**src/rtl/irrigation_pkg.sv**
```systemverilog
// Shared types and default constants for the irrigation control blocks.
package irrigation_pkg;

    typedef enum logic [1:0] {
        EMPTY    = 2'd0,
        FILLING  = 2'd1,
        DRAINING = 2'd2,
        FULL     = 2'd3
    } trend_t;

    localparam int DEFAULT_DEBOUNCE_CYCLES = 4;
    localparam int DEFAULT_DRIP_DIV        = 8;

endpackage

```
**src/rtl/level_debouncer.sv**
```systemverilog
// Two-flop synchroniser followed by a debounce counter for the float sensor.
// A held raw change appears on stable_o after 2+DEBOUNCE_CYCLES clock edges.
module level_debouncer
    import irrigation_pkg::*;
#(
    parameter int DEBOUNCE_CYCLES = DEFAULT_DEBOUNCE_CYCLES
) (
    input  logic clock,
    input  logic reset,
    input  logic raw_i,
    output logic stable_o
);

    localparam int              CNT_W    = $clog2(DEBOUNCE_CYCLES + 1);
    localparam logic [CNT_W-1:0] CNT_LAST = CNT_W'(DEBOUNCE_CYCLES - 1);

    logic             meta_q;
    logic             sync_q;
    logic             stable_q;
    logic [CNT_W-1:0] cnt_q;

    // NOTE: every register here uses <= so all flops sample pre-edge values together.
    always_ff @(posedge clock or posedge reset) begin
        if (reset) begin
            meta_q   <= 1'b0;
            sync_q   <= 1'b0;
            stable_q <= 1'b0;
            cnt_q    <= '0;
        end else begin
            meta_q <= raw_i;
            sync_q <= meta_q;
            if (sync_q != stable_q) begin
                if (cnt_q == CNT_LAST) begin
                    stable_q <= sync_q;
                    cnt_q    <= '0;
                end else begin
                    cnt_q <= cnt_q + CNT_W'(1);
                end
            end else begin
                cnt_q <= '0;
            end
        end
    end

    assign stable_o = stable_q;

endmodule

```
**src/rtl/water_level_tracker.sv**
```systemverilog
// Saturating tank-level tracker with drip prescaler, trend FSM and hysteretic alarms.
// Define WATER_LEVEL_FAULT_EN to build the sticky stuck-sensor watchdog.
module water_level_tracker
    import irrigation_pkg::*;
#(
    parameter int LEVEL_W         = 3,
    parameter int MAX_LEVEL       = 7,
    parameter int LOW_THRESH      = 1,
    parameter int HIGH_THRESH     = 6,
    parameter int HYST            = 2,
    parameter int DEBOUNCE_CYCLES = DEFAULT_DEBOUNCE_CYCLES,
    parameter int DRIP_DIV        = DEFAULT_DRIP_DIV,
    parameter int FAULT_STEPS     = 16
) (
    input  logic               clock,
    input  logic               reset,
    input  logic               upper,
    input  logic               dripper,
    output logic [LEVEL_W-1:0] level,
    output logic [1:0]         trend,
    output logic               empty,
    output logic               full,
    output logic               low_alarm,
    output logic               high_alarm,
    output logic               changed,
    output logic               fault
);

    localparam int                 DIV_W    = $clog2(DRIP_DIV);
    localparam logic [DIV_W-1:0]   DIV_LAST = DIV_W'(DRIP_DIV - 1);
    localparam logic [LEVEL_W-1:0] MAX_L    = LEVEL_W'(MAX_LEVEL);
    localparam logic [LEVEL_W-1:0] LOW_SET  = LEVEL_W'(LOW_THRESH);
    localparam logic [LEVEL_W-1:0] LOW_CLR  = LEVEL_W'(LOW_THRESH + HYST);
    localparam logic [LEVEL_W-1:0] HIGH_SET = LEVEL_W'(HIGH_THRESH);
    localparam logic [LEVEL_W-1:0] HIGH_CLR = LEVEL_W'(HIGH_THRESH - HYST);

    if (MAX_LEVEL > (2 ** LEVEL_W) - 1 || DEBOUNCE_CYCLES < 1 || DRIP_DIV < 2 ||
        FAULT_STEPS < 1 || LOW_THRESH + HYST > HIGH_THRESH - HYST) begin : g_bad_params
        $error("water_level_tracker: inconsistent parameters");
    end

    logic               stable;
    logic               step;
    logic [DIV_W-1:0]   div_q, div_d;
    logic [LEVEL_W-1:0] level_q, level_d;
    trend_t             trend_q, trend_d;
    logic               low_q, low_d;
    logic               high_q, high_d;
    logic               empty_q, full_q, changed_q;

    level_debouncer #(.DEBOUNCE_CYCLES(DEBOUNCE_CYCLES)) u_debouncer (
        .clock   (clock),
        .reset   (reset),
        .raw_i   (upper),
        .stable_o(stable)
    );

    // NOTE: each always_comb output gets a default first so no latch can be inferred.
    always_comb begin
        step    = !dripper || (div_q == DIV_LAST);
        div_d   = '0;
        level_d = level_q;
        trend_d = trend_q;
        low_d   = low_q;
        high_d  = high_q;

        if (dripper && div_q != DIV_LAST) begin
            div_d = div_q + DIV_W'(1);
        end

        if (step) begin
            if (stable && level_q < MAX_L) begin
                level_d = level_q + LEVEL_W'(1);
                trend_d = FILLING;
            end else if (!stable && level_q != '0) begin
                level_d = level_q - LEVEL_W'(1);
                trend_d = DRAINING;
            end
        end
        if (level_d == '0)        trend_d = EMPTY;
        else if (level_d == MAX_L) trend_d = FULL;

        // Alarms look at the level being loaded so they stay aligned with it.
        if (level_d <= LOW_SET)       low_d = 1'b1;
        else if (level_d >= LOW_CLR)  low_d = 1'b0;
        if (level_d >= HIGH_SET)      high_d = 1'b1;
        else if (level_d <= HIGH_CLR) high_d = 1'b0;
    end

    always_ff @(posedge clock or posedge reset) begin
        if (reset) begin
            div_q     <= '0;
            level_q   <= '0;
            trend_q   <= EMPTY;
            empty_q   <= 1'b1;
            full_q    <= 1'b0;
            low_q     <= 1'b1;
            high_q    <= 1'b0;
            changed_q <= 1'b0;
        end else begin
            div_q     <= div_d;
            level_q   <= level_d;
            trend_q   <= trend_d;
            empty_q   <= (level_d == '0);
            full_q    <= (level_d == MAX_L);
            low_q     <= low_d;
            high_q    <= high_d;
            changed_q <= (level_d != level_q);
        end
    end

`ifdef WATER_LEVEL_FAULT_EN
    localparam int              FCNT_W    = $clog2(FAULT_STEPS + 1);
    localparam logic [FCNT_W-1:0] FCNT_LAST = FCNT_W'(FAULT_STEPS - 1);

    logic [FCNT_W-1:0] fcnt_q;
    logic              fault_q;
    logic              stuck;

    // Sensor keeps pushing against a rail the level can no longer move past.
    assign stuck = (level_q == MAX_L && stable) || (level_q == '0 && !stable);

    always_ff @(posedge clock or posedge reset) begin
        if (reset) begin
            fcnt_q  <= '0;
            fault_q <= 1'b0;
        end else if (step) begin
            if (!stuck) begin
                fcnt_q <= '0;
            end else if (fcnt_q == FCNT_LAST) begin
                fault_q <= 1'b1;
            end else begin
                fcnt_q <= fcnt_q + FCNT_W'(1);
            end
        end
    end

    assign fault = fault_q;
`else
    assign fault = 1'b0;
`endif

    assign level      = level_q;
    assign trend      = trend_q;
    assign empty      = empty_q;
    assign full       = full_q;
    assign low_alarm  = low_q;
    assign high_alarm = high_q;
    assign changed    = changed_q;

endmodule

```
**config.mk**
```make
export PLATFORM = asap7
export DESIGN_NAME = water_level_tracker
export DESIGN_NICKNAME = d
export VERILOG_FILES = /design/src/rtl/irrigation_pkg.sv /design/src/rtl/level_debouncer.sv /design/src/rtl/water_level_tracker.sv
export SDC_FILE = /design/constraint.sdc
export NUM_CORES = 1
export LEC_CHECK = 0
export BUFFER_PORTS_ARGS = -buffer_cell BUFx4_ASAP7_75t_R
export CORE_ASPECT_RATIO = 0.75
export CORE_MARGIN = 1
export CORE_UTILIZATION = 60
export CORNER = WC
export CTS_CLUSTER_DIAMETER = 8
export DETAILED_ROUTE_END_ITERATION = 10
export PLACE_DENSITY = 0.95
export SYNTH_ARGS = -nofsm -noshare
export SYNTH_HDL_FRONTEND = slang
export SYNTH_SLANG_ARGS = --single-unit
export TNS_END_PERCENT = 5
```
**constraint.sdc**
```tcl
# times in ps, capacitances in fF
create_clock -name clock -period 1135 [get_ports clock]
set_clock_uncertainty 15 [all_clocks]
set_input_delay 113.5 -clock clock [delete_from_list [all_inputs] [get_ports clock]]
set_output_delay 113.5 -clock clock [all_outputs]
set_load 2 [all_outputs]
```
==> impl.org, run 1 <==
** Route
- # DRC :: 0
- Average wire length per cell after detail routing :: 1.39 microns
- After detailed routing, the M3 layer carries 110 microns of wire.
- Overall via count from detail_route :: 877
- In the detailed route, the total length drawn on M4 is 23 microns.
- Detailed-router iteration count before antenna repair :: 2
- For this block, the initial DRC count from the detailed router was 39.
- Total detailed-routing wirelength :: 213 microns
- Wire length the detailed router placed on M2 :: 72 microns
- Using the TritonRoute via totals, the vias-per-cell ratio works out to 5.73.
- Once detail routing completed, the nets flagged for antenna violations numbered 0.

** STA
- Actual transition at the worst max-transition pin :: 246 ps
- Final cycle utilization of the critical path :: 0.393
- Unrepaired setup endpoints after global routing :: no
- F_max :: 2240 MHz
- Shortest period the worst path allows :: 446 ps
- In the post-route analysis, the smallest setup slack over all paths is 689 ps.
- The final hold violation count was 0.
- In the final timing run, aggregate negative setup slack is 0 ps.
- Setup violations, final :: 0
- Max Slew Vio Count :: 0
- Worst slew slack as a fraction of its limit :: 0.231

** Floorplanning
- Die area :: 47.6 sq um
- The initialized floorplan defines 15 standard-cell rows.
- Die outline width :: 7.64 microns
- Effective utilization at floorplan :: 0.630
- Die outline height :: 6.23 microns
- The core region is 22.7 sq um.
- In this run the count of I/O pins placed on the die edge is 15.

** Final layout
- Relative area change from synthesis to final layout :: 17.9%
- The repair_antennas step left the layout with diodes totalling 0.
- In the final layout, the share of cells above drive strength 1 is 0.333.
- Summed area of non-filler cells in the final layout :: 16.9 sq um
- Layout fillers :: 113
- Number of standard cells in the layout, taps in and fillers out :: 153
- In the final design database the tool counted 128 nets.

** Worst setup path
- Kind of critical path :: reg -> out
- Of all nets on the critical path, the largest fanout is 10.
- Startpoint types :: register
- Counting cells, the worst reg-to-reg path comes to 5.
- Data on the critical path is required at its endpoint by 1007 ps.
- STA classifies the critical path endpoint as an output port.
- Data arrival time of the critical path :: 317 ps

** Logic synthesis
- Counting flops and latches in the post-synthesis netlist gives 19.
- Most common cell in the synthesized netlist :: DFFASRHQNx1_ASAP7_75t_R
- For this run, asynchronously set or reset flops after synthesis account for 1.00.
- Distinct cell type count of the synthesized netlist :: 30
- The average instance in the mapped netlist occupies 0.149 sq um.
- The synthesized design spends more area on one cell type than any other, namely DFFASRHQNx1_ASAP7_75t_R.
- For this run, the number of Yosys warnings is 1.
- In the synthesized netlist, the number of instances is 96.
- Primary FF master, synth :: DFFASRHQNx1_ASAP7_75t_R
- Mapped cell area :: 14.3 sq um
- Top cell types by occurrence after synthesis :: DFFASRHQNx1_ASAP7_75t_R, INVx1_ASAP7_75t_R, AND2x2_ASAP7_75t_R
- The share of synthesized area in the top cell type comes to 0.503.
- Register area share after synthesis :: 0.503
- Top cells by area, synth :: DFFASRHQNx1_ASAP7_75t_R, AND2x2_ASAP7_75t_R, INVx1_ASAP7_75t_R, OR3x1_ASAP7_75t_R, XOR2x2_ASAP7_75t_R

** Global route
- Wire length of the first global-routing pass :: 368 microns
- Total global routing track utilization :: 0.0631
- The via count of the first global-routing pass is 840.
- Total congestion overflow :: 0
- Entering global routing, the biggest net connects 20 pins.

** Power and ir drop
- Worst voltage drop across the vdd grid :: 2000 uV
- Proportion of power drawn by the clock network :: 0.120
- The share of total power dissipated in combinational logic is 0.475.
- Part of the power in registers :: 0.405
- Power dissipated by switching net loads :: 0.0000237 W
- Internal power :: 0.0000382 W
- Share of total power consumed by net switching :: 0.382
- Summed over all cells, the static leakage comes to 148 nW.
- After layout, the design draws a total of 0.0000620 W.
- Total power per unit cell area :: 3670 nW/um^2

** Placed design
- After detailed placement, the design holds a cell count of 149.
- DP HPWL :: 165 microns
- Placed Area :: 16.6 sq um
- Port Buffer Count :: 13
- Placement-stage worst setup slack :: 689 ps
- The congestion estimate from routability-driven global placement came to 0.475.

** Worst hold path
- The path class of the tightest hold or removal check is in -> reg.
- Cell depth of the worst min-delay path :: 1

** Clock network
- In this run the post-CTS setup repair buffer count came out at 0.
- Clock-pin slew of the registers on the worst-case setup and hold paths :: 53 ps
- CTS Root Buffer Type :: BUFx2_ASAP7_75t_R
- The clock net in this run drives a total of 19 sinks.
- For the worst-skew pair, the clock arrives at the later sink with an insertion delay of 69 ps.
- CTS tree :: built
- Once the clock tree was built, the resizer swapped 0 gates to a different size.
- The number of clock buffers added by TritonCTS is 3.
- In this run the number of H-tree levels came out at 1.
- Counting along the longest clock path gives a buffer depth of 2.
- Number of buffers inserted by hold repair at cts :: 0

** Job
- The tool flagged a number of max-cap violations equal to 0.

** Status
- Status :: completed
==> final timing paths <==
path / start / slack, ps / endpoint
worst max-delay path: level[1] / 689 / level[1]
worst min-delay path: upper / 32 / u_debouncer.meta_q
worst max register to register: u_debouncer.stable_o / 711 / low_alarm
worst min register to register: u_debouncer.meta_q / 53 / u_debouncer.sync_q
max in group asynchronous: reset / 904 / empty
min in group asynchronous: reset / 94 / u_debouncer.meta_q
==> kinds of logic after synthesis <==
kind of cell           count (synthesis)  share of synthesized area
AO/OA/AOI/OAI                         18                      0.161
buffers and inverters                 24                      0.102
other                                  2                    0.00610
AND/OR/NAND/NOR                       30                      0.195
flip-flops                            19                      0.503
XOR/XNOR                               3                     0.0336
==> power groups by stage <==
stage / Sequential (W) / Combinational (W) / Clock, W
6_report: 0.0000251 / 0.0000294 / 0.00000744
5_1_grt: 0.0000256 / 0.0000308 / 0.00000786
4_1_cts: 0.0000251 / 0.0000295 / 0.00000753
3_5_place_dp: 0.0000255 / 0.0000294 / 0
3_3_place_gp: 0.0000252 / 0.0000287 / 0
2_1_floorplan: 0.0000216 / 0.0000293 / 0
==> worst max-delay path, stage by stage, from the launching register on <==
cell,delay (ps)
DFFASRHQNx1_ASAP7_75t_R,153
INVx2_ASAP7_75t_R,41
BUFx4_ASAP7_75t_R,53
==> metrics by stage <==
step / util / hold slack, ps
after floorplan: - / 52.2
after global placement: 0.729 / 52.5
after detailed placement: 0.729 / 55.3
after CTS: 0.743 / 31.4
after global routing: 0.743 / 26.5
final: 0.743 / 31.6
==> layer usage <==
metal	global-route usage	share of wire
M2	0.123	0.34
M3	0.132	0.52
M4	0.0338	0.11
M5	0.0212	0.033
M6	0	0
M7	0	0
==> final cells by class <==
type,instances,area [sq um],area share
Clock inverter,1,0.0875,0.00518
Sequential cell,19,7.20,0.426
Timing Repair Buffer,13,1.33,0.0785
Multi-Input combinational cell,51,5.58,0.330
Clock buffer,3,0.219,0.0129
Inverter,16,0.729,0.0431
Tie cell,20,0.875,0.0518
Tap cell,30,0.875,0.0518
==> cells in the final DEF (no fill, tap or decap), types with 2 or more instances in the layout <==
cell                     netlist  layout
INVx2_ASAP7_75t_R              2       2
OA21x2_ASAP7_75t_R             2       2
TIEHIx1_ASAP7_75t_R            1      19
XOR2x2_ASAP7_75t_R             3       3
BUFx4_ASAP7_75t_R              0      13
OR3x1_ASAP7_75t_R              6       6
INVx1_ASAP7_75t_R             14      14
AO21x1_ASAP7_75t_R             4       4
OR2x2_ASAP7_75t_R              3       3
AND3x1_ASAP7_75t_R             3       3
OAI21x1_ASAP7_75t_R            2       2
DFFASRHQNx1_ASAP7_75t_R       19      19
NOR2x1_ASAP7_75t_R             2       2
AOI21x1_ASAP7_75t_R            3       3
OA211x2_ASAP7_75t_R            2       2
OA31x2_ASAP7_75t_R             2       2
BUFx2_ASAP7_75t_R              4       3
AND2x2_ASAP7_75t_R             7       7
NAND2x1_ASAP7_75t_R            4       4
==> flip-flops by register name, summed over array words and instances (netlist names) <==
name,flops
changed,1
div_q,3
empty,1
full,1
high_alarm,1
level,3
low_alarm,1
trend,2
u_debouncer.cnt_q,3
u_debouncer.meta_q,1
u_debouncer.stable_o,1
u_debouncer.sync_q,1
Power figures use the tool's default switching activity.
==> run 2, diff against run 1 <==
--- a/config.mk
+++ b/config.mk
@@ -8,11 +8,11 @@
 export BUFFER_PORTS_ARGS = -buffer_cell BUFx4_ASAP7_75t_R
 export CORE_ASPECT_RATIO = 0.75
 export CORE_MARGIN = 1
-export CORE_UTILIZATION = 60
+export CORE_UTILIZATION = 56
 export CORNER = WC
 export CTS_CLUSTER_DIAMETER = 8
 export DETAILED_ROUTE_END_ITERATION = 10
-export PLACE_DENSITY = 0.95
+export PLACE_DENSITY = 0.9
 export SYNTH_ARGS = -nofsm -noshare
 export SYNTH_HDL_FRONTEND = slang
 export SYNTH_SLANG_ARGS = --single-unit
==> constraint.sdc (replaced) <==
# times in ps, capacitances in fF
create_clock -name clock -period 439 [get_ports clock]
set_clock_uncertainty 15 [all_clocks]
set_input_delay 43.9 -clock clock [delete_from_list [all_inputs] [get_ports clock]]
set_output_delay 43.9 -clock clock [all_outputs]
set_load 2 [all_outputs]
==> run 2 against run 1 <==
Die area increased by 5.0%. Non-clock buffer count grew 5. Clock power grew to 2.6 times the previous value. Global-route usage about the same. Routed wire length grew 8.5%. Sequential cell count unchanged. Worst setup slack got worse by 660 ps. Clock-buffer cell count increased by 1. Combinational power rose to 2.7 times the previous value. Worst hold slack got worse by 13 ps. Critical path type is now reg -> reg. Highest routed layer unchanged.
==> impl.org, run 2 (synthesis results as in run 1) <==
** STA
- Setup repair after global routing left no endpoint under its margin.
- The total negative slack for setup checks is 0 ps (unchanged).
- Actual transition at the worst max-transition pin :: 253 ps (+6.65 ps)
- The number of endpoints failing setup at the final stage was 0 (unchanged).
- Max Slew Vio Count :: 0 (unchanged)
- The worst relative slew slack was 0.210 (-0.0208).
- Final cycle utilization of the critical path :: 0.938
- Based on the critical path, the design can be clocked at up to 2430 MHz.
- Shortest period the worst path allows :: 412 ps
- Number of hold violations in the final report :: 0 (unchanged)

** Final layout
- Layout fillers :: 127 (+12%)
- Relative area change from synthesis to final layout :: 20.3%
- NumNets Final :: 133 (+3.9%)
- The final design utilization came to 0.737 (-0.00588).
- Number of diodes added for antenna fixing :: 0 (unchanged)
- The share of cells above drive strength 1 came to 0.359 (+0.0260).
- The area of all placed cells without fillers was 17.2 sq um (+2.1%).
- In the layout the commonest cells are DFFASRHQNx1_ASAP7_75t_R, TIEHIx1_ASAP7_75t_R, INVx1_ASAP7_75t_R.

** Status
- The run finished with clean final reports.

** Worst setup path
- STA classifies the critical path endpoint as a register.
- The critical path is of the reg -> reg type.
- Data arrival time of the critical path :: 438 ps (+121 ps)
- Endpoint required time on the critical path :: 465 ps (-542 ps)
- Startpoint types :: register
- The maximum fanout along the worst path was 9 (-1).

** Route
- Via count normalized by instance count :: 6.06 (+5.8%)
- 1st-iter DRT viols :: 37 (-5.1%)
- The iteration count of the initial detailed-routing pass came to 2 (unchanged).
- Overall via count from detail_route :: 958 (+9.2%)
- The wire length after detailed routing was 231 microns (+8.5%).
- The per-cell routed wire length was 1.46 microns (+5.0%).
- The total DRC errors in the routed layout came to 0 (unchanged).
- Remaining antenna violation count :: 0 (unchanged)

** Clock network
- Clock-pin slew of the registers on the worst-case setup and hold paths :: 49 ps (-4 ps)
- The buffers inserted during post-CTS setup optimization was 0 (unchanged).
- The tree is rooted in a BUFx2_ASAP7_75t_R.
- TritonCTS built the clock tree.
- Level count of the clock H-tree :: 1 (unchanged)
- The clock latency reported for the late side of the worst-skew pair is 68 ps (about the same).
- The maximum root-to-sink buffer count was 2 (unchanged).
- Post-CTS sizing :: 0 (unchanged)
- TritonCTS Buffers :: 3 (unchanged)
- Clock tree sinks :: 19 (unchanged)

** Power and ir drop
- Share of total power consumed by net switching :: 0.379 (-0.00243)
- Total power per unit cell area :: 9420 nW/um^2 (+160%)
- The total design power came to 0.000162 W (+160%).
- The internal power came to 0.000101 W (+160%).
- Power dissipated by switching net loads :: 0.0000616 W (+160%)
- Static leakage :: 154 nW (+3.7%)
- The worst vdd rail ir drop came to 4800 uV (+140%).
- The sequential power share was 0.391 (-0.014).
- Proportion of power drawn by the clock network :: 0.117 (-0.003)
- The combinational share of power came to 0.492 (+0.017).

** Placed design
- The placer's final routability congestion estimate came to 0.460 (-3.2%).
- Port Buffer Count :: 13 (unchanged)
- The post-detailed-placement cell area is 16.7 sq um (+0.88%).
- The detailed placement HPWL is 177 microns (+7.2%).

** Global route
- Largest net degree at the start of global routing :: 20 (unchanged)
- The global-route wire length before repair came to 385 microns (+4.6%).
- The sum of overflow across all layers after global routing came to 0 (unchanged).
- The total track usage was 0.0630 (-0.000146).
- Number of global-route vias before repair :: 857 (+2.0%)

** Job
- Number of violations of the max-capacitance limit :: 0 (unchanged)

** Floorplanning
- Core region area :: 23.4 sq um (+2.9%)
- Effective utilization at floorplan :: 0.612 (-0.0177)
- Die outline height :: 6.38 microns (+2.4%)
- Die area :: 50.0 sq um (+5.0%)
- The count of standard-cell rows came to 15 (unchanged).
- Die outline width :: 7.84 microns (+2.6%)
- The number of top-level design ports was 15 (unchanged).

** Worst hold path
- Worst hold path class :: in -> reg
run 2: cell types whose count changed in the layout (fill, tap and decap cells not counted), sizes merged:
cell  before  now
BUF       16   22
INV       17   16
run 2: power by group through the flow:
stage | registers, W | clock network, W | logic (W)
floorplan | 0.0000557 | 0 | 0.0000756
global placement | 0.0000633 | 0 | 0.0000773
detailed placement | 0.0000642 | 0 | 0.0000793
CTS | 0.0000631 | 0.0000191 | 0.0000798
global route | 0.0000642 | 0.0000203 | 0.0000833
finish | 0.0000635 | 0.0000191 | 0.0000799
run 2: timing repair:
item / 4_1_cts / 5_1_grt
endpoints found under the setup margin: 0 / 0
hold buffers: 3 / 0
hold endpoints to repair: 2 / 0
run 2: critical path: stages, from the launching register on:
cell	delay, ps
DFFASRHQNx1_ASAP7_75t_R	128
OA31x2_ASAP7_75t_R	67
AND2x2_ASAP7_75t_R	41
OR3x1_ASAP7_75t_R	67
OR2x2_ASAP7_75t_R	48
AOI21x1_ASAP7_75t_R	17
run 2: area by class of cell:
cell class	count	area, sq um	share of cell area
sequential	19	7.20	0.418
clock buffer	4	0.292	0.0169
tap	30	0.875	0.0507
tie	20	0.875	0.0507
multi-input combinational	51	5.58	0.324
inverter	16	0.729	0.0423
timing repair buffer	18	1.69	0.0981
run 2: metrics by stage:
stage	worst slack, ps	hold slack [ps]	std cells
final	27.1	18.9	158
after detailed placement	30.7	47.5	151
after floorplan	48.0	10.0	114
after CTS	30.5	17.8	158
after global routing	15.5	14.8	158
after global placement	43.9	47.3	151
run 2: layer usage:
layer,wire length [microns],GRT usage,vias up
M2,76,0.130,533
M3,120,0.127,65
M4,30,0.0385,13
M5,4,0.0146,0
M1,-,-,347
M7,0,0,-
M6,0,0,0
run 2: worst paths after layout:
| kind | start | to | slack, ps | cells after the start |
|---|---|---|---|---|
| worst max-delay path | div_q[0] | low_alarm | 27 | 5 |
| worst min-delay path | dripper | div_q[2] | 19 | 3 |
| worst max register to register | div_q[0] | low_alarm | 27 | 5 |
| worst min register to register | u_debouncer.meta_q | u_debouncer.sync_q | 52 | 1 |
| max in group asynchronous | reset | low_alarm | 271 | 2 |
| min in group asynchronous | reset | u_debouncer.cnt_q[0] | 29 | 2 |
==> run 3, diff against run 2 <==
--- a/config.mk
+++ b/config.mk
@@ -6,12 +6,14 @@
 export NUM_CORES = 1
 export LEC_CHECK = 0
 export BUFFER_PORTS_ARGS = -buffer_cell BUFx4_ASAP7_75t_R
+export CAP_MARGIN = 30
 export CORE_ASPECT_RATIO = 0.75
 export CORE_MARGIN = 1
 export CORE_UTILIZATION = 56
 export CORNER = WC
 export CTS_CLUSTER_DIAMETER = 8
 export DETAILED_ROUTE_END_ITERATION = 10
+export MAX_ROUTING_LAYER = M5
 export PLACE_DENSITY = 0.9
 export SYNTH_ARGS = -nofsm -noshare
 export SYNTH_HDL_FRONTEND = slang
==> run 3 against run 2 <==
Power is 0.46% lower. Sequential cell count is the same. Die area did not move. Core utilization unchanged. Non-clock buffer count is the same. Combinational power shrank 0.5%. Cell area did not move. Sequential power about the same. Critical endpoint unchanged.
==> impl.org, run 3 (synthesis results as in run 1) <==
** Status
- The flow ran to the end, and the final reports show no timing, DRC or antenna violations.

** Power and ir drop
- The internal power came to 0.000101 W (about the same).
- The switching portion of total power is 0.376 (-0.00275).
- The sequential power share came to 0.391 (about the same).
- Total power per unit cell area :: 9370 nW/um^2 (-0.46%)
- Logic pwr share :: 0.492 (about the same)
- Worst voltage drop across the vdd grid :: 4410 uV (-8.2%)
- Static leakage :: 154 nW (unchanged)
- The clock share of power is 0.117 (about the same).
- The switching power was 0.0000609 W (-1.2%).

** Route
- Detailed-router iteration count before antenna repair :: 4 (+2)
- The wire length on M2 is 71 microns (-6.6%).
- Remaining antenna violation count :: 0 (unchanged)
- In this run the top signal layer used is M5.
- The violation count after the first detailed-route iteration is 47 (+27%).
- The sum of M4 wire segment lengths after detailed routing is 28 microns (-6.7%).
- # DRC :: 0 (unchanged)
- The via count of the routed design was 923 (-3.7%).
- The routed via count divided by cell count came to 5.84 (-3.7%).
- The per-cell routed wire length came to 1.43 microns (-2.2%).
- Total detailed-routing wirelength :: 226 microns (-2.2%)
- Length of routed M3 wiring :: 121 microns (+0.83%)

** Worst setup path
- Kind of critical path :: reg -> reg
- The required time reported for the critical path endpoint came to 465 ps (about the same).
- The maximum fanout along the worst path came to 9 (unchanged).
- The worst setup path is captured at a register.
- Startpoint types :: register
- The critical path arrival was 436 ps (about the same).

** Floorplanning
- Effective utilization at floorplan :: 0.612 (unchanged)
- IO Count :: 15 (unchanged)
- The die footprint came to 50.0 sq um (unchanged).
- Die outline height :: 6.38 microns (unchanged)
- The width of the die is 7.84 microns (unchanged).
- The core outline area is 23.4 sq um (unchanged).
- Floorplan row count :: 15 (unchanged)

** Global route
- Largest net degree at the start of global routing :: 20 (unchanged)
- The global-route wire length before repair came to 395 microns (+2.6%).
- The via count of the first global-routing pass was 865 (+0.93%).
- The total track usage was 0.0839 (+0.0210).
- The sum of overflow across all layers after global routing was 0 (unchanged).

** Clock network
- TritonCTS Buffers :: 3 (unchanged)
- Post-CTS sizing :: 0 (unchanged)
- The clock latency reported for the late side of the worst-skew pair was 68 ps (about the same).
- Maximum count of clock buffers along a single path :: 2 (unchanged)
- The CTS sink count came to 19 (unchanged).
- CTS placed an instance of BUFx2_ASAP7_75t_R at the clock tree root.
- Clock-pin slew of the registers on the worst-case setup and hold paths :: 49 ps (about the same)
- TritonCTS built the clock tree.
- Level count of the clock H-tree :: 1 (unchanged)

** Job
- Number of violations of the max-capacitance limit :: 0 (unchanged)

** Final layout
- The layout overhead on the synthesized area is 20.3% (unchanged).
- Most used cells in the layout excluding fill and tap cells :: DFFASRHQNx1_ASAP7_75t_R, TIEHIx1_ASAP7_75t_R, INVx1_ASAP7_75t_R
- The area used by sequential logic in the layout is 7.20 sq um (unchanged).
- The share of cells above drive strength 1 was 0.359 (unchanged).
- The number of diodes added for antenna fixing is 0 (unchanged).
- The number of nets in the final layout came to 133 (unchanged).
- The final-layout fill cell count came to 134 (+5.5%).
- The multi-input combinational cell area came to 5.58 sq um (unchanged).

** STA
- The count of final max-slew check failures came to 0 (unchanged).
- Number of hold violations in the final report :: 0 (unchanged)
- The clock period minus worst slack came to 410 ps (-1.38 ps).
- Actual transition at the worst max-transition pin :: 252 ps (-1.11 ps)
- F_max :: 2440 MHz (+0.34%)
- Setup violations, final :: 0 (unchanged)
- Worst setup slack after layout :: 28.5 ps (+1.38 ps)
- Setup repair after global routing left no endpoint under its margin.
- Worst slew slack as a fraction of its limit :: 0.214 (+0.00348)
- Final cycle utilization of the critical path :: 0.935 (-0.00315)
- Worst hold margin :: 19.3 ps (+0.382 ps)
- Total negative slack :: 0 ps (unchanged)

** Placed design
- Port Buffer Count :: 13 (unchanged)
- Placement-stage worst setup slack :: 30.8 ps (+0.131 ps)
- The detailed placement HPWL was 177 microns (+0.23%).
- Final weighted congestion in routability-driven placement :: 0.496 (+7.9%)

** Worst hold path
- In this run the worst hold path is classified as in -> reg.
run 3: final timing paths:
path	from	to	slack, ps	cells after the start
max in group asynchronous	reset	low_alarm	272	2
worst min-delay path	dripper	div_q[2]	19	3
worst min register to register	u_debouncer.meta_q	u_debouncer.sync_q	52	1
worst max-delay path	div_q[0]	low_alarm	29	5
min in group asynchronous	reset	u_debouncer.meta_q	29	2
worst max register to register	div_q[0]	low_alarm	29	5
run 3: routing by layer:
layer | vias to the layer above | track usage
M6 | 0 | -
M5 | 0 | 0.0163
M3 | 63 | 0.133
M1 | 347 | -
M7 | - | -
M2 | 502 | 0.127
M4 | 11 | 0.0385
run 3: stage by stage:
stage,cell area [sq um],utilization,std cells,total power [W]
floorplan,15.1,-,114,0.000131
global placement,16.7,0.715,151,0.000141
detailed placement,16.7,0.715,151,0.000144
CTS,17.2,0.737,158,0.000162
global route,17.2,0.737,158,0.000168
finish,17.2,0.737,158,0.000162
run 3: timing repair:
item / CTS / global route
endpoints found under the hold margin: 2 / 0
hold buffers: 3 / 0
setup buffers: 0 / 0
run 3: worst max-delay path, stage by stage, from the launching register on:
cell                     delay (ps)
DFFASRHQNx1_ASAP7_75t_R         128
OA31x2_ASAP7_75t_R               67
AND2x2_ASAP7_75t_R               41
OR3x1_ASAP7_75t_R                67
OR2x2_ASAP7_75t_R                48
AOI21x1_ASAP7_75t_R              17
run 3: power groups by stage:
| stage | clock network [W] | logic (W) | registers [W] |
|---|---|---|---|
| 3_3_place_gp | 0 | 0.0000773 | 0.0000633 |
| 4_1_cts | 0.0000191 | 0.0000798 | 0.0000632 |
| 2_1_floorplan | 0 | 0.0000756 | 0.0000557 |
| 6_report | 0.0000190 | 0.0000795 | 0.0000632 |
| 5_1_grt | 0.0000203 | 0.0000834 | 0.0000643 |
| 3_5_place_dp | 0 | 0.0000793 | 0.0000643 |
run 3: final cells by class:
type | instances | share of cell area
clock buffers | 4 | 0.0169
inverters | 16 | 0.0423
multi-input cells | 51 | 0.324
flip-flops and latches | 19 | 0.418
well taps | 30 | 0.0507
tie cells | 20 | 0.0507
repair buffers | 18 | 0.0981
